### config.mk
export PLATFORM = ihp-sg13g2
export DESIGN_NAME = filter_sample_capture
export DESIGN_NICKNAME = d
export VERILOG_FILES = /design/src/rtl/filter_sample_capture.sv
export SDC_FILE = /design/constraint.sdc
export NUM_CORES = 1
export LEC_CHECK = 0
export ABC_CLOCK_PERIOD_IN_PS = 2710
export BUFFER_PORTS_ARGS = -buffer_cell sg13g2_buf_4
export CAP_MARGIN = 15
export CORE_AREA = 18 18 171 174
export CTS_CLUSTER_SIZE = 5
export DETAILED_ROUTE_END_ITERATION = 10
export DIE_AREA = 0 0 189 192
export GPL_ROUTABILITY_DRIVEN = 0
export GPL_TIMING_DRIVEN = 0
export HOLD_SLACK_MARGIN = 0.05
export MAX_ROUTING_LAYER = Metal4
export PLACE_DENSITY_LB_ADDON = 0.3
export RECOVER_POWER = 100
export SYNTH_ARGS = -nofsm -noshare
export SYNTH_HDL_FRONTEND = slang
export SYNTH_SLANG_ARGS = --single-unit
### constraint.sdc
create_clock -name clk -period 2.71 [get_ports clk]
set_input_delay 0.542 -clock clk [delete_from_list [all_inputs] [get_ports clk]]
set_output_delay 0.542 -clock clk [all_outputs]
set_load 0.005 [all_outputs]
### src/rtl/filter_sample_capture.sv
// -----------------------------------------------------------------------------
// filter_sample_capture
//   Capture buffer on the output side of the biquad filter. Records a window
//   of DEPTH samples around a signed level-crossing trigger, PRE of them taken
//   before the trigger, and plays the window back oldest-first through a
//   one-sample read port with one cycle of latency.
//
// Ports
//   clk        system clock, rising edge
//   rst        synchronous reset, active-high; aborts any capture or readout
//   in_valid   in_sample carries a new filter output this cycle
//   in_sample  signed filter output sample
//   arm        one-cycle pulse starting a capture (honoured only in IDLE)
//   trig_level signed trigger threshold, sampled every cycle
//   rd_en      request the next window sample (honoured only in DONE)
//   rd_data    registered read sample; holds its value between reads
//   rd_valid   single-cycle pulse marking rd_data as a fresh read result
//   busy       high while capturing (PRETRIG, ARMED, POST)
//   done       high while a complete window is waiting to be read (DONE)
// -----------------------------------------------------------------------------
module filter_sample_capture #(
  parameter int DATA_W = 8,
  parameter int DEPTH  = 16,
  parameter int PRE    = 4
) (
  input  logic                     clk,
  input  logic                     rst,
  input  logic                     in_valid,
  input  logic signed [DATA_W-1:0] in_sample,
  input  logic                     arm,
  input  logic signed [DATA_W-1:0] trig_level,
  input  logic                     rd_en,
  output logic signed [DATA_W-1:0] rd_data,
  output logic                     rd_valid,
  output logic                     busy,
  output logic                     done
);

  localparam int AW     = $clog2(DEPTH);
  localparam int POST_N = DEPTH - PRE;  // post samples, trigger included

  localparam logic [AW-1:0] PRE_LAST  = AW'(PRE - 1);
  localparam logic [AW-1:0] POST_LAST = AW'(POST_N - 1);
  localparam logic [AW-1:0] RD_LAST   = AW'(DEPTH - 1);
  localparam logic [AW-1:0] PRE_OFS   = AW'(PRE);

  typedef enum logic [2:0] {
    S_IDLE,
    S_PRETRIG,
    S_ARMED,
    S_POST,
    S_DONE
  } state_e;

  state_e state_q, state_d;

  logic [AW-1:0]            wr_ptr_q, wr_ptr_d;
  logic [AW-1:0]            cnt_q, cnt_d;       // PRETRIG fill / POST count
  logic [AW-1:0]            rd_ptr_q, rd_ptr_d;
  logic [AW-1:0]            rd_cnt_q, rd_cnt_d;
  logic signed [DATA_W-1:0] prev_sample_q, prev_sample_d;
  logic                     prev_valid_q, prev_valid_d;
  logic signed [DATA_W-1:0] rd_data_q, rd_data_d;
  logic                     rd_valid_q, rd_valid_d;

  logic                     wr_en;
  logic                     capturing;
  logic                     trig_hit;

  logic signed [DATA_W-1:0] mem [DEPTH];

  assign capturing = (state_q == S_PRETRIG) || (state_q == S_ARMED) ||
                     (state_q == S_POST);

  // Rising crossing: previous sample strictly below the level, current at or
  // above it. All operands are signed.
  assign trig_hit = in_valid && prev_valid_q &&
                    (prev_sample_q < trig_level) && (in_sample >= trig_level);

  // ---------------------------------------------------------------------------
  // Next-state and datapath control
  // ---------------------------------------------------------------------------
  always_comb begin
    // NOTE: every signal gets a default before the case so no path leaves it
    // unassigned; otherwise synthesis infers a latch to hold the old value.
    state_d       = state_q;
    wr_ptr_d      = wr_ptr_q;
    cnt_d         = cnt_q;
    rd_ptr_d      = rd_ptr_q;
    rd_cnt_d      = rd_cnt_q;
    prev_sample_d = prev_sample_q;
    prev_valid_d  = prev_valid_q;
    rd_data_d     = rd_data_q;
    rd_valid_d    = 1'b0;
    wr_en         = 1'b0;

    // Every valid sample while capturing is stored. The final POST write moves
    // the state to DONE on the same edge, so nothing is written afterwards.
    if (capturing && in_valid) begin
      wr_en         = 1'b1;
      wr_ptr_d      = wr_ptr_q + 1'b1;
      prev_sample_d = in_sample;
      prev_valid_d  = 1'b1;
    end

    case (state_q)
      S_IDLE: begin
        wr_ptr_d     = '0;
        cnt_d        = '0;
        rd_cnt_d     = '0;
        prev_valid_d = 1'b0;
        if (arm) state_d = S_PRETRIG;
      end

      S_PRETRIG: begin
        if (in_valid) begin
          if (cnt_q == PRE_LAST) begin
            cnt_d   = '0;
            state_d = S_ARMED;
          end else begin
            cnt_d = cnt_q + 1'b1;
          end
        end
      end

      S_ARMED: begin
        if (trig_hit) begin
          // Window start is fixed here: PRE slots behind the trigger address.
          rd_ptr_d = wr_ptr_q - PRE_OFS;
          cnt_d    = AW'(1);
          state_d  = (POST_N == 1) ? S_DONE : S_POST;
        end
      end

      S_POST: begin
        if (in_valid) begin
          cnt_d = cnt_q + 1'b1;
          if (cnt_q == POST_LAST) state_d = S_DONE;
        end
      end

      S_DONE: begin
        if (rd_en) begin
          rd_data_d  = mem[rd_ptr_q];
          rd_valid_d = 1'b1;
          rd_ptr_d   = rd_ptr_q + 1'b1;
          rd_cnt_d   = rd_cnt_q + 1'b1;
          if (rd_cnt_q == RD_LAST) state_d = S_IDLE;
        end
      end

      default: state_d = S_IDLE;
    endcase
  end

  // ---------------------------------------------------------------------------
  // State and control registers
  // ---------------------------------------------------------------------------
  // NOTE: sequential state uses non-blocking assignments so every register
  // samples the pre-edge values, independent of statement order.
  always_ff @(posedge clk) begin
    if (rst) begin
      state_q       <= S_IDLE;
      wr_ptr_q      <= '0;
      cnt_q         <= '0;
      rd_ptr_q      <= '0;
      rd_cnt_q      <= '0;
      prev_sample_q <= '0;
      prev_valid_q  <= 1'b0;
      rd_data_q     <= '0;
      rd_valid_q    <= 1'b0;
    end else begin
      state_q       <= state_d;
      wr_ptr_q      <= wr_ptr_d;
      cnt_q         <= cnt_d;
      rd_ptr_q      <= rd_ptr_d;
      rd_cnt_q      <= rd_cnt_d;
      prev_sample_q <= prev_sample_d;
      prev_valid_q  <= prev_valid_d;
      rd_data_q     <= rd_data_d;
      rd_valid_q    <= rd_valid_d;
    end
  end

  // NOTE: the sample buffer has no reset; its contents are never read before
  // being written in the current capture, and leaving it unreset lets it map
  // onto RAM.
  always_ff @(posedge clk) begin
    if (wr_en) mem[wr_ptr_q] <= in_sample;
  end

  assign rd_data  = rd_data_q;
  assign rd_valid = rd_valid_q;
  assign busy     = capturing;
  assign done     = (state_q == S_DONE);

endmodule

Word-level counts from Yosys, hierarchy flattened
Memories as Yosys holds them, arrays and structs flattened. A register that Yosys moved wholly into a read port is not among the register bits. Index checks and enable logic that the tools add are counted. W data, S select, Z words.

Memories: 1. Word-level logic and storage cells: 72. Input port bits: 21. Bits in registers: 29. Output and inout port bits: 11. Bits in writable memories: 128.

Memories: mem (depth 16, width 8, rd ports 1, clocked after Yosys merged registers in 1, wr ports 1, RTL line 70) `logic signed [DATA_W-1:0] mem [DEPTH];`.

Bitwise logic cells: 1. Reductions and logical operators: 17. Magnitude comparators: 2. Eq/ne operators: 15. Add/subtract/negate cells: 5. Muxes and demuxes: 23.

Operators by type and width (number): $mux W4 (7); $mux W3 (8); $add A4 B1 Y4 const B (4); $pmux W4 S2 (2); $pmux W4 S4 (1); $pmux W3 S5 (1); $ne A2 B2 Y1 const B (5); $eq A4 B4 Y1 const B (2); $ge A8 B8 Y1 (1); $lt A8 B8 Y1 (1); $reduce_and A8 Y1 (1); $eq A3 B2 Y1 const B (2); $ne A2 B1 Y1 const B (3); $eq A4 B2 Y1 const B (1); $logic_and A1 B1 Y1 (4); $mux W1 (4); $reduce_and A2 Y1 (2); $reduce_and A4 Y1 (1); $reduce_bool A2 Y1 (2); $reduce_bool A4 Y1 (1); $reduce_or A2 Y1 (2); $sub A4 B3 Y4 const B (1); $eq A3 B1 Y1 const B (1); $eq A3 B3 Y1 const B (1); 4 further kinds (5).

Longest topological paths before layout
Gate-level depths: netlist of the first run.

Word-level depth: 7. Depth in mapped cells: 10. Gate-level depth less buffers: 6.

Least setup slack after synthesis of the first run
Ideal clock, no wire load.

Path type: input port to flip-flop. Start: input port in_sample[0]. End: register rd_ptr_q[0]. Setup time: 0.122 ns. Required time: 2.588 ns. Path buffers: 2. Data arrival time: 1.397 ns. Setup slack: 1.191 ns. Stages on the path: 8. Cell sequence: buf_4 > nor2b_1 > a221oi_1 > a221oi_1 > nor3_2 > and2_1 > buf_2 > mux2_1.

Cells in the longest elaborated chain, start to end: 4.

Ends and longest elaborated chain: start, declared (RTL line 29) `input logic signed [DATA_W-1:0] in_sample,`; $ge A8 B8 Y1 (RTL line 78) `(prev_sample_q < trig_level) && (in_sample >= trig_level);`; $logic_and A1 B1 Y1 (RTL line 78); $ne A2 B2 Y1 (no source line); $reduce_and A3 Y1 (no source line); end signal, assigned (RTL line 176) `rd_ptr_q <= rd_ptr_d;`; end, declared (RTL line 59) `logic [AW-1:0] rd_ptr_q, rd_ptr_d;`.

No other way between the ends. A chain may end at the register's enable or synchronous reset.

Worst setup path in the final report of the first run
Start: register state_q[1]. End: memory mem[2][5].

Cells in the longest elaborated chain, start to end: 7. Elaborated cells between the ends (all ways): 9.

Ends and longest elaborated chain: start, declared (RTL line 55) `state_e state_q, state_d;`; start signal, assigned (RTL line 173) `state_q <= state_d;`; $eq A3 B1 Y1 / $eq A3 B2 Y1 (equally long branches) (RTL line 72) `assign capturing = (state_q == S_PRETRIG) || (state_q == S_ARMED) ||`; $logic_or A1 B1 Y1 (RTL line 72); $logic_or A1 B1 Y1 (*) (RTL line 72); $logic_and A1 B1 Y1 (*) (RTL line 99) `if (capturing && in_valid) begin`; $mux W1 (*) (RTL line 99); $mux W1 (*) (RTL line 189) `if (wr_en) mem[wr_ptr_q] <= in_sample;`; $mux W1 (not written as such) (*) (RTL line 189); end, declared (RTL line 70).

Every way passes the cells marked *; elsewhere a longest branch is shown, timed or not.

==> flow_summary.ini, run 1 <==
[die]
placementRows = 41
die_h_um = 192
top_level_ports = 32
die-area_um2 = 36300
start_util_pct = 63.8
die_x_um = 189
taps = 0
core-area_um2 = 23700

[grt]
use_metal3_pct = 16.7
grt_use_metal4_pct = 0.817
grt_usage_pct = 16.6
metal2_usage_pct = 32.2
grt_busiest_layer = Metal2
grt_pass1_wl_um = 48200
gr-total-overflow = 0
grt_pass1_vias = 6447
grt_antenna_before_repair = 0
grt_max_degree = 17

[logic_synthesis]
yosys.area.top_type = dfrbpq_1
yosysMostFrequentCell = dfrbpq_1
syn_avg_cell_area_um2 = 20.9
ys_types = 36
synth-seq-area-share_pct = 53.5
synth.ff_latch_count = 165
synth_top_area_share_pct = 53.5
ys.flop_type = dfrbpq_1
synth_commonest_cells = 165 x dfrbpq_1, 112 x mux2_1, 74 x nand2_1, 59 x o21ai_1, 39 x a21oi_1
syn-cell-area_um2 = 15100
yosysWarnings = 1
synth_area_leaders = dfrbpq_1 54%, mux2_1 13%, mux4_1 7.6%, nand2_1 3.6%, o21ai_1 3.5%
syn_inst = 723

[sta]
drv_fanout = 1
hold_violations = 0
maxSlewViolCount = 0
fmax_mhz = 423
min_period_ns = 2.36
skew_ns = 0.00668
tightestPinTransition_ns = 0.441
setup_viol = 0
period_share_pct = 87.2
rsz0062_at_grt = no
slew-limit-headroom_pct = 82.4
tns_ns = 0

[clock_network]
root_buffer = buf_8
clk_latency_ns = 0.37
cts_setup_buffers = 0
clkSinkCount = 165
cts_hold_buf = 0
clk_pin_slew_ns = 0.03
cts_resized = 0
htree_levels = 5
cts.path.max_buffers = 3
cts_buffers = 49
cts_tree = built

[setup_path]
rr_startpoint = state_q[1]
crit_start = state_q[1]
critPathMostFrequentCell = buf_1
critPathSlowestCell = buf_1
cp_max_fo = 8
path_buf_inv = 8
r2r_cells = 13
critPathKind = reg -> reg
critPathLaunchType = flip-flop
slowest_delay_ns = 0.23
crit_chain = buf_1, buf_1, or2_2, buf_1, buf_1, nand2_1, buf_8, buf_1, nor3_2, nand2_1, buf_1, buf_1, mux2_1
crit_arrival_ns = 2.62
required_ns = 2.96
reg2reg_slack_ns = 0.35
r2r-end = mem[2][5]
cp-end-kind = flip-flop
cpLargestDelayFamily = buffers and inverters

[power]
clock_power_share_pct = 41.0
p_leak_uw = 0.462
p_per_area_nw_per_um2 = 342
p_switching_uw = 1010
p_int_uw = 5270
peakVddDrop_mv = 4.09
pwr-share-seq_pct = 54.2
power_frac_comb_pct = 4.8
finalPower_uw = 6270
switching_share_pct = 16.0

[final_layout]
layout-drive-gt1-share_pct = 7.88
finalCoreUtilization_pct = 77.5
num-nets-final = 1033
antennaDiodeCount = 0
seq_area_um2 = 8080
multi_input_area_um2 = 6190
syn_to_final_growth_pct = 21.4
nFillCells = 913

[drt]
wl_metal4_um = 2060
first_pass_iters = 5
drc = 0
viasPerCell = 6.35
vias = 6449
route.metal3.wl_um = 12700
drtIter0Drc = 552
ant_nets = 0
wl_metal2_um = 16600
post_drt_wl_per_cell_um = 31.0
routed_wl_um = 31400

[outcome]
status = finished with violations
violations = max-fanout violations

[placed_design]
port_buffers = 26
place_hpwl_um = 23700

[worst_hold_path]
whs_endpoint = rd_data[4]
hp-class = reg -> reg
worstHoldPathCells = 2
worstHoldStart = rd_data[4]

[run]
maxCapViolations = 0
-- kinds of logic after synthesis --
kind of cell	share of synthesized area [%]
AOI/OAI and AO/OA	7.83
buffers and inverters	5.20
xor gates and xnor gates	0.769
and+or+nand+nor	11.6
muxes	21.0
other	0.0481
DFF	53.5
-- flip-flops by register name (all words and copies together) (netlist names), 3 cells and up --
| signal | cells |
|---|---|
| rd_cnt_q | 4 |
| rd_data | 8 |
| prev_sample_q | 8 |
| wr_ptr_q | 4 |
| state_q | 3 |
| rd_ptr_q | 4 |
| cnt_q | 4 |
| mem | 128 |
-- worst min-delay path, stage by stage (launching register included) --
cell and delay [ns]:
dfrbpq_1 0.17, nand3_1 0.04, o21ai_1 0.04
-- cells in the final DEF, fill, tap and decap left out, types with 2 or more instances in the layout --
master	count
o21ai_1	59
nor2_1	34
mux2_1	112
buf_2	8
nor2b_1	20
buf_1	97
nand4_1	5
nand3b_1	3
xnor2_1	7
a22oi_1	7
a221oi_1	8
nor4_1	6
dfrbpq_1	165
a21oi_1	39
dlygate4sd2_1	11
mux4_1	30
buf_16	16
tiehi	165
buf_4	19
buf_8	34
nand3_1	14
nand2_1	78
nand2b_1	25
nor3_1	11
a21o_1	8
inv_1	24
and2_1	2
-- layout make-up --
cell class	instances	share of cell area, %
flip-flops and latches	165	44.1
multi-input cells	476	33.7
clock buffers	49	8.20
tie cells	165	6.53
repair buffers	74	3.92
plain buffers	62	2.82
inverters	19	0.564
clock inverters	5	0.148
-- power by group through the flow --
stage / Combinational, uW / Sequential, uW / Clock [uW]
2_1_floorplan: 204 / 3420 / 0
3_3_place_gp: 277 / 3430 / 0
3_5_place_dp: 297 / 3430 / 0
4_1_cts: 301 / 3400 / 2570
5_1_grt: 327 / 3400 / 2680
6_report: 300 / 3400 / 2570
-- layer usage --
metal	share of wire, %	up-vias
Metal5	0	-
Metal4	6.6	0
Metal3	40	285
Metal2	53	3029
Metal1	-	3135
-- stage by stage --
| stage | hold slack [ns] | worst slack, ns | instances | cell area [um2] |
|---|---|---|---|---|
| final | 0.283 | 0.346 | 1015 | 18300 |
| after global routing | 0.299 | 0.218 | 1015 | 18300 |
| after CTS | 0.284 | 0.524 | 1015 | 18500 |
| after detailed placement | 0.276 | 0.481 | 961 | 17000 |
| after global placement | 0.272 | 0.935 | 913 | 16700 |
| after floorplan | 0.260 | 1.19 | 887 | 16300 |
-- worst max path at each step --
| stage | endpoint | slack, ns | cells past startpoint |
|---|---|---|---|
| final | mem[2][5] | 0.35 | 13 |
| after global routing | mem[2][6] | 0.22 | 13 |
| after CTS | mem[2][5] | 0.52 | 13 |
| after detailed placement | mem[7][6] | 0.48 | 11 |
| after global placement | rd_ptr_q[0] | 0.94 | 8 |
| after floorplan | rd_ptr_q[0] | 1.19 | 8 |
No activity file was read; power rests on OpenSTA's default activity.
==> run 2, diff against run 1 <==
CELL_PAD_IN_SITES_DETAIL_PLACEMENT = 1   (was unset)
CELL_PAD_IN_SITES_GLOBAL_PLACEMENT = 2   (was unset)
CORE_AREA = 18 18 197 200   (was 18 18 171 174)
DIE_AREA = 0 0 215 218   (was 0 0 189 192)
SKIP_CTS_REPAIR_TIMING = 1   (was unset)
==> flow_summary.ini, run 2 (synthesized netlist as in run 1, its figures left out) <==
[setup_path]
critPathCapture = mem[10][5]
crit_arrival_ns = 2.68
cp_max_fo = 8
required_ns = 2.97
crit_start = state_q[1]
critPathKind = reg -> reg
reg2reg_slack_ns = 0.29
r2r_cells = 13
cp-end-kind = flip-flop
r2r-end = mem[10][5]
rr_startpoint = state_q[1]
critPathLaunchType = flip-flop

[drt]
drc = 0
post_drt_wl_per_cell_um = 33.9
routed_wl_um = 34400
ant_nets = 0
first_pass_iters = 4
vias = 6221
drtIter0Drc = 209
viasPerCell = 6.13

[power]
p_per_area_nw_per_um2 = 342
p_leak_uw = 0.850
peakVddDrop_mv = 4.32
finalPower_uw = 6270

[clock_network]
cts_tree = built
clk_latency_ns = 0.38
clk_pin_slew_ns = 0.03
htree_levels = 5
clkSinkCount = 165
cts_buffers = 49
cts.path.max_buffers = 3
root_buffer = buf_8

[die]
taps = 0
die-area_um2 = 46900
start_util_pct = 47.6
top_level_ports = 32
core-area_um2 = 31700
die_x_um = 215
placementRows = 47
die_h_um = 218

[grt]
grt_pass1_wl_um = 51500
grt_max_degree = 17
gr-total-overflow = 0
grt_antenna_before_repair = 0
grt_usage_pct = 13.7
grt_pass1_vias = 6719

[final_layout]
final_cell_mix = 165 x dfrbpq_1, 165 x tiehi, 112 x mux2_1
layout-drive-gt1-share_pct = 7.88
syn_to_final_growth_pct = 21.4
num-nets-final = 1033
regMostFlops = mem
antennaDiodeCount = 0
postLayoutCellArea_um2 = 18300
largest_reg_flops = 128

[outcome]
status = finished with violations
violations = max-fanout violations

[sta]
maxSlewViolCount = 0
tightestPinTransition_ns = 0.448
period_share_pct = 89.3
setup_viol = 0
fmax_mhz = 413
rsz0062_at_grt = no
drv_fanout = 1
slew-limit-headroom_pct = 82.1
hold_violations = 0
skew_ns = 0.0122
tns_ns = 0
min_period_ns = 2.42

[placed_design]
port_buffers = 26
placed_area_um2 = 17000
place_hpwl_um = 26200

[worst_hold_path]
hp-class = reg -> reg

[run]
maxCapViolations = 0
-- run 2: how the worst min path moves through the flow --
stage / startpoint / end / depth (start not counted)
floorplan: mem[8][7] / mem[8][7] / 2
global placement: mem[2][4] / mem[2][4] / 2
detailed placement: mem[6][1] / mem[6][1] / 2
CTS: mem[12][1] / mem[12][1] / 2
global route: mem[6][2] / mem[6][2] / 2
finish: mem[12][1] / mem[12][1] / 2
-- run 2: stage by stage --
step | setup slack [ns] | util (%) | hold slack [ns] | std cells
global placement | 0.847 | 52.5 | 0.272 | 913
floorplan | 1.19 | - | 0.260 | 887
global route | 0.174 | 57.8 | 0.302 | 1015
CTS | 0.411 | 58.5 | 0.287 | 1015
finish | 0.290 | 57.8 | 0.285 | 1015
detailed placement | 0.448 | 53.6 | 0.279 | 961
-- run 2: report_power, final --
part           internal, uW  switching [uW]  total, uW
clock network          1760             821       2580
registers              3380            22.6       3400
logic                   128             168        296
-- run 2: critical path, cell delays in order (launching register included) --
cell	delay [ns]
dfrbpq_1	0.19
buf_8	0.07
buf_1	0.17
or2_2	0.13
buf_1	0.09
buf_1	0.18
nand2_1	0.12
buf_1	0.13
buf_1	0.22
nor3_2	0.22
nand2_1	0.22
buf_4	0.14
buf_1	0.22
mux2_1	0.19
-- run 2: per-layer routing --
metal   part of all wire [%]  track usage, %  vias up  wire length [um]
Metal5                     0               -        -                 0
Metal4                   1.8           0.148        0               608
Metal3                    42            15.6       89             14500
Metal2                    56            24.8     2992             19300
Metal1                     -               -     3140                 -
-- run 2: cell type report --
cell class / instances / area [um2]
fill: 1963 / 13400
sequential: 165 / 8080
multi-input combinational: 476 / 6190
clock buffer: 49 / 1500
tie: 165 / 1200
timing repair buffer: 74 / 719
buffer: 62 / 517
inverter: 19 / 103
clock inverter: 5 / 27.2
